===== src/rtl/conv_out_reader_if.sv =====
// Result stream from conv_out_reader to the host side.
// Valid/ready handshake carrying a 16-bit word and a last-word tag.
interface conv_out_reader_if;
    logic        out_valid;
    logic        out_ready;
    logic [15:0] out_data;
    logic        out_last;

    modport master (
        output out_valid,
        output out_data,
        output out_last,
        input  out_ready
    );

    modport slave (
        input  out_valid,
        input  out_data,
        input  out_last,
        output out_ready
    );
endinterface


===== src/rtl/conv_out_reader.sv =====
// Streams packed convolution results from the output SRAM read port
// to the host with valid/ready backpressure, interlocked with dut_busy.
module conv_out_reader #(
    parameter int FIFO_DEPTH = 4
) (
    input  logic                  clk,
    input  logic                  reset_b,
    input  logic                  rd_start,
    input  logic [11:0]           rd_base,
    input  logic [11:0]           rd_count,
    input  logic                  dut_busy,
    output logic [11:0]           rdr_sram_read_address,
    input  logic [15:0]           sram_rdr_read_data,
    conv_out_reader_if.master     dout,
    output logic                  rd_busy,
    output logic                  rd_done,
    output logic                  rd_err
);
    localparam int AW = $clog2(FIFO_DEPTH);

    typedef enum logic [1:0] {IDLE, ISSUE, DRAIN} state_e;

    state_e      state_q, state_d;
    logic [11:0] addr_q, addr_d;
    logic [11:0] remain_q, remain_d;
    logic        iss_q, iss_d;
    logic        iss_last_q, iss_last_d;
    logic        ret_q, ret_last_q;
    logic        busy_q, busy_d;
    logic        done_q, done_d;
    logic        err_q, err_d;

    logic [16:0]   mem_q [FIFO_DEPTH];
    logic [16:0]   head;
    logic [AW-1:0] wr_ptr_q, wr_ptr_d;
    logic [AW-1:0] rd_ptr_q, rd_ptr_d;
    logic [AW:0]   cnt_q, cnt_d;
    logic [AW+1:0] occ;
    logic          push, pop, can_issue;

    assign head                  = mem_q[rd_ptr_q];
    assign dout.out_valid        = (cnt_q != '0);
    assign dout.out_data         = head[15:0];
    assign dout.out_last         = dout.out_valid & head[16];
    assign rdr_sram_read_address = addr_q;
    assign rd_busy               = busy_q;
    assign rd_done               = done_q;
    assign rd_err                = err_q;

    // Reads issued but not yet pushed count against the free space.
    always_comb begin
        push      = ret_q;
        pop       = dout.out_valid & dout.out_ready;
        wr_ptr_d  = push ? wr_ptr_q + 1'b1 : wr_ptr_q;
        rd_ptr_d  = pop ? rd_ptr_q + 1'b1 : rd_ptr_q;
        cnt_d     = cnt_q + (AW+1)'(push) - (AW+1)'(pop);
        occ       = {1'b0, cnt_q} + (AW+2)'(iss_q)
                  + (AW+2)'(ret_q) - (AW+2)'(pop);
        can_issue = occ < (AW+2)'(FIFO_DEPTH);
    end

    always_comb begin
        state_d    = state_q;
        addr_d     = addr_q;
        remain_d   = remain_q;
        busy_d     = busy_q;
        iss_d      = 1'b0;
        iss_last_d = 1'b0;
        done_d     = 1'b0;
        err_d      = 1'b0;
        unique case (state_q)
            IDLE: begin
                if (rd_start) begin
                    if (dut_busy) begin
                        err_d = 1'b1;
                    end else if (rd_count == 12'd0) begin
                        done_d = 1'b1;
                    end else begin
                        busy_d     = 1'b1;
                        addr_d     = rd_base;
                        iss_d      = 1'b1;
                        iss_last_d = (rd_count == 12'd1);
                        remain_d   = rd_count - 12'd1;
                        state_d    = (rd_count == 12'd1) ? DRAIN : ISSUE;
                    end
                end
            end
            ISSUE: begin
                if (can_issue) begin
                    addr_d     = addr_q + 12'd1;
                    iss_d      = 1'b1;
                    iss_last_d = (remain_q == 12'd1);
                    remain_d   = remain_q - 12'd1;
                    if (remain_q == 12'd1) state_d = DRAIN;
                end
            end
            DRAIN: begin
                if (!iss_q && !ret_q && cnt_d == '0) begin
                    done_d  = 1'b1;
                    busy_d  = 1'b0;
                    state_d = IDLE;
                end
            end
            default: state_d = IDLE;
        endcase
    end

    always_ff @(posedge clk or negedge reset_b) begin
        if (!reset_b) begin
            state_q    <= IDLE;
            addr_q     <= '0;
            remain_q   <= '0;
            busy_q     <= 1'b0;
            done_q     <= 1'b0;
            err_q      <= 1'b0;
            iss_q      <= 1'b0;
            iss_last_q <= 1'b0;
            ret_q      <= 1'b0;
            ret_last_q <= 1'b0;
            wr_ptr_q   <= '0;
            rd_ptr_q   <= '0;
            cnt_q      <= '0;
            for (int i = 0; i < FIFO_DEPTH; i++) mem_q[i] <= '0;
        end else begin
            state_q    <= state_d;
            addr_q     <= addr_d;
            remain_q   <= remain_d;
            busy_q     <= busy_d;
            done_q     <= done_d;
            err_q      <= err_d;
            iss_q      <= iss_d;
            iss_last_q <= iss_last_d;
            ret_q      <= iss_q;
            ret_last_q <= iss_last_q;
            wr_ptr_q   <= wr_ptr_d;
            rd_ptr_q   <= rd_ptr_d;
            cnt_q      <= cnt_d;
            if (push) mem_q[wr_ptr_q] <= {ret_last_q, sram_rdr_read_data};
        end
    end
endmodule

===== src/flat_wrapper.sv =====
// flat-port wrapper written by rule: the top's interface ports become plain ports
module conv_out_reader_flat 
#(
    parameter int FIFO_DEPTH = 4
)
  (clk, reset_b, rd_start, rd_base, rd_count, dut_busy, rdr_sram_read_address, sram_rdr_read_data, rd_busy, rd_done, rd_err, dout_out_valid, dout_out_data, dout_out_last, dout_out_ready);
  conv_out_reader_if dout_i ();
  input  logic clk;
  input  logic reset_b;
  input  logic rd_start;
  input  logic [11:0] rd_base;
  input  logic [11:0] rd_count;
  input  logic dut_busy;
  output logic [11:0] rdr_sram_read_address;
  input  logic [15:0] sram_rdr_read_data;
  output logic rd_busy;
  output logic rd_done;
  output logic rd_err;
  output wire logic [$bits(dout_i.out_valid)-1:0] dout_out_valid;
  output wire logic [$bits(dout_i.out_data)-1:0] dout_out_data;
  output wire logic [$bits(dout_i.out_last)-1:0] dout_out_last;
  input wire logic [$bits(dout_i.out_ready)-1:0] dout_out_ready;
  assign dout_out_valid = dout_i.out_valid;
  assign dout_out_data = dout_i.out_data;
  assign dout_out_last = dout_i.out_last;
  assign dout_i.out_ready = dout_out_ready;
  conv_out_reader #(.FIFO_DEPTH(FIFO_DEPTH)) u_core (.clk(clk), .reset_b(reset_b), .rd_start(rd_start), .rd_base(rd_base), .rd_count(rd_count), .dut_busy(dut_busy), .rdr_sram_read_address(rdr_sram_read_address), .sram_rdr_read_data(sram_rdr_read_data), .dout(dout_i), .rd_busy(rd_busy), .rd_done(rd_done), .rd_err(rd_err));
endmodule

===== config.mk =====
export PLATFORM = ihp-sg13g2
export DESIGN_NAME = conv_out_reader_flat
export DESIGN_NICKNAME = d
export VERILOG_FILES = /design/src/rtl/conv_out_reader_if.sv /design/src/rtl/conv_out_reader.sv /design/src/flat_wrapper.sv
export SDC_FILE = /design/constraint.sdc
export NUM_CORES = 1
export LEC_CHECK = 0
export BUFFER_PORTS_ARGS = -buffer_cell sg13g2_buf_2
export CAP_MARGIN = 20
export CORE_MARGIN = 17
export CORE_UTILIZATION = 50
export CTS_CLUSTER_SIZE = 6
export DETAILED_ROUTE_END_ITERATION = 8
export GPL_TIMING_DRIVEN = 0
export PLACE_DENSITY = 0.72
export SETUP_SLACK_MARGIN = 0.3
export SKIP_CTS_REPAIR_TIMING = 1
export SYNTH_ARGS = -nofsm -noshare
export SYNTH_HDL_FRONTEND = slang
export SYNTH_SLANG_ARGS = --single-unit

===== constraint.sdc =====
create_clock -name clk -period 1.5 [get_ports clk]
set_input_delay 0.3 -clock clk [delete_from_list [all_inputs] [get_ports clk]]
set_output_delay 0.3 -clock clk [all_outputs]
set_load 0.01 [all_outputs]

== After elaboration in Yosys (flattened, before gate mapping) ==
Index checks and enable logic that the tools add are counted.

* Add/sub/neg operators: 10
* Magnitude comparators: 4
* Equality and inequality tests: 10
* Mux-type cells: 47
* Bitwise gates (word level): 4
* Reduce and logical (&&, ||, !) cells: 14

{| class="wikitable"
|+ Operators by type and width
! cell !! number
|-
| 12-bit 2-to-1 mux || 8
|-
| 68-bit bitwise mux || 1
|-
| 17-bit 2-to-1 mux || 3
|-
| 12-bit one-hot mux with 2 select lines || 2
|-
| 17-bit binary-select mux with 2-bit select || 1
|-
| 17-bit demux with 2-bit select || 1
|-
| 12-bit by 1-bit == test with 1-bit output, second input constant || 2
|-
| 12-bit by 1-bit subtractor with 12-bit output, second input constant || 2
|-
| 1-bit 2-to-1 mux || 19
|-
| 2-bit 2-to-1 mux || 7
|-
| 12-bit by 1-bit adder with 12-bit output, second input constant || 1
|-
| 12-bit logical NOT || 1
|-
| 5-bit AND reduction || 2
|-
| 1-bit one-hot mux with 2 select lines || 4
|-
| 3-bit >= comparator, second input constant || 2
|-
| 2-bit by 1-bit != test with 1-bit output, second input constant || 3
|-
| 2-bit != test, second input constant || 3
|-
| 2-bit NOT with 3-bit output || 2
|-
| 2-bit one-hot mux with 3 select lines || 1
|-
| 6-bit AND reduction || 1
|-
| 2-bit by 1-bit adder with 2-bit output, second input constant || 2
|-
| 3-bit by 1-bit adder with 4-bit output || 1
|-
| 4-bit by 1-bit adder with 4-bit output || 1
|-
| 4-bit by 3-bit < comparator with 1-bit output, second input constant || 1
|-
| other kinds (13) || 18
|}

* Bits in registers: 108
* Input bits: 45
* Output and inout port bits: 33
* Logic and storage cells: 106

== Longest topological paths before layout ==
Gate-level depths: netlist of run 1.

* Depth in word-level cells: 7
* Gate-level depth with buffers: 9
* Gate-level depth less buffers: 6

== Least setup slack after synthesis of run 1 ==
Ideal clock, no wire load.

* Kind: input to register
* Start point: in rd_count[0]
* End point: reg u_core.remain_q[8]
* Library setup time: 127 ps
* Arrival time: 1155 ps
* Data required time: 1373 ps
* Slack: 218 ps
* Stages: 8
* Buffers on the path: 2
* Cells stage by stage: buf_4 > or4_1 > buf_1 > nor4_2 > nor2b_2 > xor2_1 > o21ai_1 > nand3b_1

* Longest elaborated chain between the ends: 5
* Elaborated cells between the ends (all ways): 8
* Those cells by class: add/sub (1); eq/ne (1); mux (4); reduce/logical (2)

{| class="wikitable"
|+ RTL lines
! element !! line !! RTL
|-
| from (decl) || flat_wrapper.sv:12 || <nowiki>input logic [11:0] rd_count;</nowiki>
|-
| 12-bit by 1-bit subtractor with 12-bit output || conv_out_reader.sv:83 || <nowiki>remain_d = rd_count - 12'd1;</nowiki>
|-
| 12-bit 2-to-1 mux || conv_out_reader.sv:76 || <nowiki>end else if (rd_count == 12'd0) begin</nowiki>
|-
| 12-bit 2-to-1 mux || conv_out_reader.sv:74 || <nowiki>if (dut_busy) begin</nowiki>
|-
| 12-bit 2-to-1 mux || conv_out_reader.sv:73 || <nowiki>if (rd_start) begin</nowiki>
|-
| 12-bit one-hot mux with 2 select lines || conv_out_reader.sv:71 || <nowiki>unique case (state_q)</nowiki>
|-
| to (signal assigned) || conv_out_reader.sv:127 || <nowiki>remain_q <= remain_d;</nowiki>
|-
| to (decl) || conv_out_reader.sv:25 || <nowiki>logic [11:0] remain_q, remain_d;</nowiki>
|}

Parallel ways exist; a longest one is shown, timed or not. The select of a mux whose other input is x is not followed.
A chain may end at the register's enable or synchronous reset.

== Worst setup path in the final report of run 1 ==
* Start point: reg u_core.rd_ptr_q[0]
* End point: out dout_out_data[14]

* Longest elaborated chain between the ends: 4

{| class="wikitable"
|+ RTL lines
! element !! line !! RTL
|-
| from (decl) || conv_out_reader.sv:36 || <nowiki>logic [AW-1:0] rd_ptr_q, rd_ptr_d;</nowiki>
|-
| from (signal assigned) || conv_out_reader.sv:136 || <nowiki>rd_ptr_q <= rd_ptr_d;</nowiki>
|-
| 2-bit NOT with 3-bit output (not written as such) || conv_out_reader.sv:41 || <nowiki>assign head = mem_q[rd_ptr_q];</nowiki>
|-
| 17-bit binary-select mux with 2-bit select || conv_out_reader.sv:41 ||
|-
| 17-bit 2-to-1 mux (not written as such) (2 in a row) || conv_out_reader.sv:41 ||
|-
| to (decl) || flat_wrapper.sv:20 || <nowiki>output wire logic [$bits(dout_i.out_data)-1:0] dout_out_data;</nowiki>
|}

No other way between the ends. The select of a mux whose other input is x is not followed.

==> flow_summary.ini, run 1 <==
[layout]
antennaDiodeCount = 0
instances_no_fill = 641
multi_input_area_sq_um = 4260
fillerInstances = 780
area_growth_pct = 32.8
drive_gt1_share_pct = 31.2
nNetsFinal = 684
layout.area.seq_sq_um = 5300

[floorplanning]
taps = 0
dieArea_sq_um = 30500
start_util_pct = 51.8
pin_count = 78
core_sq_um = 19100
die_y_microns = 175
die_x_microns = 175
num_rows = 36

[place]
portBuffers = 75
gp_congestion = 0.561
place_ws_ns = -0.375
dpl.hpwl_microns = 14100
place_inst = 571

[clock_network]
htree_levels = 4
cts_made_buffers = 17
cts.sinks = 108
clock_path_buffers = 2
clkLatencyLatePin_ns = 0.30
path_clk_slew_ns = 0.03
root_buffer = buf_8
cts_tree = done

[synthesis]
avgSynthCellArea_sq_um = 21.5
yosysWarnings = 1
synth.net_count = 504
yosys-top-cells-area = dfrbpq_1 54%, mux2_1 13%, mux4_1 6.6%
yosysMostFrequentCell = dfrbpq_1
yosys-top-cells-count = 108 x dfrbpq_1, 69 x mux2_1, 30 x nor2_1
netlist_area_sq_um = 9870
synth-seq-cells = 108
ys_seq_area_share_pct = 53.6
synth_area_leader_cell = dfrbpq_1
synth.distinct_cells = 35
synth-main-ff-cell = dfrbpq_1
synth_top_area_share_pct = 53.6
syn_inst = 459

[drt]
drtAntennaViolNets = 0
drtIter0Drc = 298
vias_per_cell = 6.79
routed_wl_microns = 21800
wl_metal4_microns = 1010
num_vias = 4352
top_layer = Metal4
drt-pass1-iter-count = 4
wl_metal2_microns = 11700
wl_per_cell_microns = 34.0
metal3_length_microns = 9040
drc_errors = 0

[sta]
hold_viol = 0
report.final.slew_viol_count = 0
drv_fanout = 1
fin_crit_ns = 1.44
clock_skew_ns = 0.0156
worstMarginPinSlew_ns = 0.333
hold_slack_ns = 0.184
max_freq_mhz = 693
setup_violations = 0
layout_setup_ws_ns = 0.0578
rsz0062_at_grt = true
relSlewSlack_pct = 86.7
fin_crit_sh_pct = 96.1

[worst_setup_path]
arrival_ns = 1.14
worstPathMaxFanout = 8
critPathRequiredTime_ns = 1.20
crit_type = reg2out
r2r_cells = 11
end_kind = primary output
reg2reg_slack_ns = 0.07
start_kind = register

[power_and_ir_drop]
p_total_mw = 14.4
ir_drop_v = 0.0180
p_leak_nw = 509
power.density_nw_per_um2 = 1100

[job]
drv_cap = 0

[global_route]
grt_util_all_layers_pct = 8.56
overflow = 0
grt_antenna_before_repair = 0
grt_pass1_vias = 4272
grt_pass1_wl_microns = 29900
grt_start_max_net_pins = 17

[outcome]
status = finished with violations
violations = fanout limit

[min_path]
hold_class = in2reg
whs_path_depth = 3
## kinds of logic (layout without fill, tap and decap cells)
| logic type | Yosys count | in the layout | synth area share (%) |
|---|---|---|---|
| and+or+nand+nor | 140 | 140 | 13.3 |
| AOI/OAI and AO/OA | 71 | 71 | 8.03 |
| DFF | 108 | 108 | 53.6 |
| buffers and inverters | 45 | 227 | 4.50 |
| muxes | 86 | 86 | 19.2 |
| xor gates and xnor gates | 9 | 9 | 1.32 |
## sequential cells by signal, summed over array words and instances (netlist names)
signal                        cells
u_core.rd_ptr_q                   2
u_core.push                       1
u_core.rd_busy                    1
u_core.iss_q                      1
u_core.rd_err                     1
u_core.wr_ptr_q                   2
u_core.remain_q                  12
u_core.rdr_sram_read_address     12
u_core.rd_done                    1
u_core.cnt_q                      3
u_core.ret_last_q                 1
u_core.iss_last_q                 1
u_core.mem_q                     68
u_core.state_q                    2
## worst max-delay path, stage by stage (launching register included)
cell	delay (ns)
dfrbpq_1	0.19
buf_8	0.09
buf_16	0.08
buf_16	0.07
buf_16	0.08
mux4_1	0.24
buf_2	0.10
## layout by cell type (no fill, tap or decap), types with 16 or more instances in the layout
cell and n:
a221oi_1 16, buf_1 53, mux4_1 17, nor2_1 27, nand2_1 17, o21ai_1 25, buf_16 32, buf_2 89
buf_8 30, mux2_1 69, dfrbpq_1 103
## per-stage QoR
step	cell area, sq um	TNS, ns	utilization (%)
4_1_cts	11700	-9.86	61.2
2_1_floorplan	9940	0	-
6_report	13100	0	68.7
5_1_grt	13100	-0.00157	68.7
3_3_place_gp	10600	-37.20	55.7
3_5_place_dp	10900	-7.77	57.1
## layer usage
layer	up-vias	GRT usage, %
Metal3	147	13.6
Metal1	2133	-
Metal5	-	0
Metal4	0	0
Metal2	2072	21.5
## cell type report
cell class / instances / share of cell area [%]
clock inverters: 4 / 0.166
clock buffers: 17 / 5.72
flip-flops and latches: 108 / 40.4
multi-input cells: 306 / 32.5
repair buffers: 161 / 15.8
plain buffers: 34 / 4.89
inverters: 11 / 0.471
## power breakdown
group / internal, mW / switching (mW) / total (mW)
Sequential: 5.72 / 0.608 / 6.33
Combinational: 3.51 / 2.10 / 5.61
Clock: 1.60 / 0.863 / 2.47
## worst paths after layout
kind                                    start                                to
min in group asynchronous             reset_b                 u_core.state_q[1]
max in group asynchronous             reset_b  u_core.rdr_sram_read_address[10]
max                        u_core.rd_ptr_q[0]                 dout_out_data[14]
min                                  dut_busy                     u_core.rd_err
min reg2reg                 u_core.iss_last_q                 u_core.ret_last_q
max reg2reg                       u_core.push   u_core.rdr_sram_read_address[0]
Power figures use the tool's default switching activity.
==> run 2, diff against run 1 <==
--- a/config.mk
+++ b/config.mk
@@ -12,9 +12,9 @@
 export CTS_CLUSTER_SIZE = 6
 export DETAILED_ROUTE_END_ITERATION = 8
 export GPL_TIMING_DRIVEN = 0
+export MAX_ROUTING_LAYER = Metal4
 export PLACE_DENSITY = 0.72
 export SETUP_SLACK_MARGIN = 0.3
-export SKIP_CTS_REPAIR_TIMING = 1
 export SYNTH_ARGS = -nofsm -noshare
 export SYNTH_HDL_FRONTEND = slang
 export SYNTH_SLANG_ARGS = --single-unit
==> run 2 against run 1 <==
  * The run still ends with fanout limit unresolved
  * Register-to-register slack worse by 0.02 ns
  * Cell area up 0.96%
  * Combinational power up 8.4%
  * Highest routed layer unchanged
==> flow_summary.ini, run 2 (same netlist as run 1, synthesis figures left out) <==
[worst_setup_path]
crit_slowest_cell = dfrbpq_1
start_kind = register
r2r_start = u_core.push
crit_cells = 11
crit_chain = buf_8, buf_16, or2_1, o21ai_1, buf_1, nand2b_2, a21oi_2, buf_2, buf_8, nand3_1, a21o_1
crit_type = reg2reg
crit_path_frequent_cell = buf_8
critPathRequiredTime_ns = 1.67
arrival_ns = 1.62
worstPathMaxFanout = 4
crit_family = buffers and inverters
crit_start = u_core.push
end_kind = register
r2r_cells = 11
cp_num_buf_inv = 5
slowest_delay_ns = 0.18

[clock_network]
htree_levels = 4
cts_made_buffers = 17
clkLatencyLatePin_ns = 0.30
cts_hold_buf = 0
path_clk_slew_ns = 0.03
cts.sinks = 108
root_buffer = buf_8
cts_tree = done
clock_path_buffers = 2

[sta]
hold_slack_ns = 0.179
relSlewSlack_pct = 86.8
rsz0062_at_grt = true
report.final.slew_viol_count = 0
drv_fanout = 1
clock_skew_ns = 0.0137
layout_setup_ws_ns = 0.0507
max_freq_mhz = 690
setup_violations = 0
fin_crit_sh_pct = 96.6
worstMarginPinSlew_ns = 0.330
hold_viol = 0
fin_crit_ns = 1.45

[job]
drv_cap = 0

[min_path]
hp-start = dut_busy
whs_path_depth = 3
hold_class = in2reg

[drt]
vias_per_cell = 7.01
drtIter0Drc = 370
drtAntennaViolNets = 0
routed_wl_microns = 22500
wl_per_cell_microns = 34.9
drt-pass1-iter-count = 5
drc_errors = 0
num_vias = 4520

[power_and_ir_drop]
power.density_nw_per_um2 = 1120
ir_drop_v = 0.0194
intPower_mw = 11.1
seq_power_share_pct = 42.5
p_sw_mw = 3.70
combPwrFrac_pct = 40.9
p_clk_share_pct = 16.6
p_sw_share_pct = 24.9
p_leak_nw = 504

[global_route]
grt_antenna_before_repair = 0
grt_pass1_wl_microns = 32200
grt_start_max_net_pins = 17
overflow = 0
grt_pass1_vias = 4562
grt_util_all_layers_pct = 12.8

[floorplanning]
dieArea_sq_um = 30500
taps = 0
die_x_microns = 175
pin_count = 78
num_rows = 36
core_sq_um = 19100
start_util_pct = 51.8
die_y_microns = 175

[layout]
final_area_sq_um = 13200
fin_util_pct = 69.4
area_growth_pct = 34.0
drive_gt1_share_pct = 32.6
final_common_cell = dfrbpq_1
largest_reg_flops = 68
nNetsFinal = 688
largest_register = u_core.mem_q
final_cell_mix = 108 x dfrbpq_1, 97 x buf_2, 69 x mux2_1
antennaDiodeCount = 0

[place]
portBuffers = 75
place_area_sq_um = 10900
place_ws_ns = -0.375
gp_congestion = 0.701
dpl.hpwl_microns = 14100

[outcome]
violations = fanout limit
status = finished with violations
## run 2: path summary, 6_finish.rpt
check,to,slack [ns]
max in group asynchronous,u_core.ret_last_q,0.49
max reg2reg,u_core.remain_q[9],0.05
max,u_core.remain_q[9],0.05
min reg2reg,u_core.ret_last_q,0.22
min,u_core.rd_err,0.18
min in group asynchronous,u_core.state_q[1],0.39
## run 2: routing by layer
layer	up-vias	global-route usage [%]	wire, microns
Metal1	2148	-	-
Metal2	2164	23.6	11700
Metal3	208	14.0	9450
Metal4	0	0.296	1380
Metal5	-	-	0
## run 2: layout make-up
cell class	count	area, sq um
clock buffer	17	749
timing repair buffer	165	2180
clock inverter	4	21.8
buffer	34	666
multi-input combinational	306	4260
fill	760	5840
sequential	108	5290
inverter	11	61.7
## run 2: worst min-delay path: stages
cell and delay [ns]:
buf_2 0.07, inv_1 0.03, nor4_1 0.03
## run 2: repair_timing
item | in CTS | in global routing
setup buffers | 39 | 14
pin swaps | 26 | 19
resized for setup | 103 | 57
endpoints found under the setup margin | 90 | 96
gates cloned | 0 | 0
## run 2: per-stage QoR
stage          setup TNS [ns]  instances  power [mW]
3_3_place_gp           -37.20        534        10.0
5_1_grt                -0.160        645        15.4
4_1_cts                     0        631        13.9
3_5_place_dp            -7.77        571        10.3
6_report                    0        645        14.9
2_1_floorplan               0        459        8.92
## run 2: power by group through the flow
stage / Sequential (mW) / Clock [mW] / Combinational (mW)
finish: 6.31 / 2.46 / 6.08
global route: 6.40 / 2.58 / 6.42
CTS: 6.25 / 2.47 / 5.16
detailed placement: 6.28 / 0 / 3.97
global placement: 6.23 / 0 / 3.79
floorplan: 6.13 / 0 / 2.79
==> run 3, diff against run 2 <==
--- a/config.mk
+++ b/config.mk
@@ -5,15 +5,16 @@
 export SDC_FILE = /design/constraint.sdc
 export NUM_CORES = 1
 export LEC_CHECK = 0
-export BUFFER_PORTS_ARGS = -buffer_cell sg13g2_buf_2
 export CAP_MARGIN = 20
 export CORE_MARGIN = 17
 export CORE_UTILIZATION = 50
 export CTS_CLUSTER_SIZE = 6
 export DETAILED_ROUTE_END_ITERATION = 8
+export DONT_BUFFER_PORTS = 1
 export GPL_TIMING_DRIVEN = 0
+export HOLD_SLACK_MARGIN = 0.08
 export MAX_ROUTING_LAYER = Metal4
-export PLACE_DENSITY = 0.72
+export PLACE_DENSITY = 0.68
 export SETUP_SLACK_MARGIN = 0.3
 export SYNTH_ARGS = -nofsm -noshare
 export SYNTH_HDL_FRONTEND = slang
==> run 3 against run 2 <==
  * The flow still finishes with violations (fanout limit)
  * Clock power about the same
  * Sequential power about the same
  * Cell count fell by 14%
  * Non-clock buffer count shrank 92
  * Count of clock-buffer cells in the layout stayed put
  * Core utilization down 5.2 points
  * Sequential share of layout area up 3.4 points
  * Largest cell class unchanged
  * Clock skew is 0.0073 ns higher
  * Critical path type unchanged
==> flow_summary.ini, run 3 (same netlist as run 1, synthesis figures left out) <==
[outcome]
status = finished with violations
violations = fanout limit

[layout]
largest_register = u_core.mem_q
final_cell_mix = 102 x dfrbpq_1, 69 x mux2_1, 29 x buf_16
final_common_cell = dfrbpq_1
area_growth_pct = 23.9
drive_gt1_share_pct = 23.7
largest_reg_flops = 68
nNetsFinal = 596
fillerInstances = 845
antennaDiodeCount = 0

[drt]
vias_per_cell = 7.01
num_vias = 3875
drtAntennaViolNets = 0
wl_metal2_microns = 10400
routed_wl_microns = 19400
drtIter0Drc = 255
wl_metal4_microns = 492
drc_errors = 0
metal3_length_microns = 8520
drt-pass1-iter-count = 4
wl_per_cell_microns = 35.1

[worst_setup_path]
slowest_delay_ns = 0.19
start_kind = register
timing.rr.end = u_core.rdr_sram_read_address[0]
r2r_start = u_core.push
crit_type = reg2reg
r2r_cells = 11
critPathRequiredTime_ns = 1.67
crit_chain = buf_8, buf_16, or2_1, o21ai_1, nor2b_2, o21ai_1, buf_4, buf_8, buf_1, a221oi_1, a21o_1
reg2reg_slack_ns = 0.10
arrival_ns = 1.57
worstPathMaxFanout = 3
end_kind = register
crit_slowest_cell = dfrbpq_2

[sta]
fin_crit_sh_pct = 93.3
hold_viol = 0
drv_fanout = 1
max_freq_mhz = 714
relSlewSlack_pct = 81.5
worstMarginPinSlew_ns = 0.463
rsz0062_at_grt = true
tns_ns = 0
clock_skew_ns = 0.0210
report.final.slew_viol_count = 0
fin_crit_ns = 1.40
setup_violations = 0

[power_and_ir_drop]
ir_drop_v = 0.00889
p_leak_nw = 547
p_total_mw = 13.8
power.density_nw_per_um2 = 1130

[clock_network]
clock_path_buffers = 2
path_clk_slew_ns = 0.03
htree_levels = 4
cts_made_buffers = 17
cts_tree = done
clkLatencyLatePin_ns = 0.30
cts.sinks = 108
root_buffer = buf_8

[floorplanning]
num_rows = 36
die_x_microns = 175
taps = 0
core_sq_um = 19100
pin_count = 78
start_util_pct = 51.8
die_y_microns = 175
dieArea_sq_um = 30500

[place]
portBuffers = 0
gp_congestion = 0.657
dpl.hpwl_microns = 13000

[min_path]
hold_class = in2reg
whs_path_depth = 2
hp-start = dut_busy
min_to = u_core.rd_err

[global_route]
grt_util_all_layers_pct = 11.8
overflow = 0
grt_pass1_vias = 4146
grt_start_max_net_pins = 109
grt_antenna_before_repair = 0
grt_pass1_wl_microns = 29400

[job]
drv_cap = 0
run 3: stage by stage:
| stage | worst slack [ns] | hold WS [ns] | instance area (sq um) | instances | util [%] |
|---|---|---|---|---|---|
| 2_1_floorplan | 0.225 | 0.184 | 9940 | 459 | - |
| 3_3_place_gp | 0.0922 | 0.186 | 9940 | 459 | 52.1 |
| 3_5_place_dp | -0.349 | 0.190 | 10100 | 479 | 52.9 |
| 4_1_cts | 0.126 | 0.0932 | 11800 | 536 | 62.0 |
| 5_1_grt | -0.00109 | 0.0812 | 12200 | 553 | 64.1 |
| 6_report | 0.100 | 0.101 | 12200 | 553 | 64.1 |
run 3: where the power goes:
group	switching, mW	internal [mW]	total, mW
combinational	1.85	3.16	5.01
clock	0.839	1.60	2.44
sequential	0.610	5.73	6.34
run 3: worst max-delay path by stage:
stage | start | endpoint | slack, ns | cells after the start
final | u_core.push | u_core.rdr_sram_read_address[0] | 0.10 | 11
after global routing | u_core.push | u_core.remain_q[0] | -0.001 | 11
after CTS | u_core.push | u_core.remain_q[0] | 0.13 | 11
after detailed placement | u_core.rd_ptr_q[0] | dout_out_data[12] | -0.35 | 5
after global placement | rd_count[1] | u_core.remain_q[5] | 0.09 | 7
after floorplan | rd_count[0] | u_core.remain_q[8] | 0.23 | 8
run 3: final cells by class:
type	instances	area, sq um	share of cell area [%]
sequential	108	5300	43.3
buffer	34	651	5.32
timing repair buffer	73	1210	9.91
inverter	11	61.7	0.504
clock inverter	4	21.8	0.178
multi-input combinational	306	4240	34.6
clock buffer	17	749	6.12
run 3: critical path, delay by kind of cell (launching register included):
kind                   cells  cell delay (ns)
buffers and inverters      5             0.42
flip-flops                 1             0.19
AND/OR/NAND/NOR            2             0.25
AO/OA/AOI/OAI              4             0.45
run 3: timing repair:
item	CTS	global route
gates resized for setup	108	41
setup buffers	36	11
gates cloned	0	0
hold buffers	0	6
hold endpoints to repair	0	9
pin swaps	20	19
endpoints found under the setup margin	88	92
run 3: metal layers:
metal   global-route usage (%)  part of all wire [%]  vias to the layer above
Metal5                       -                     0                        -
Metal4                   0.148                   2.5                        0
Metal3                    13.2                    44                       76
Metal2                    21.5                    54                     1838
Metal1                       -                     -                     1961
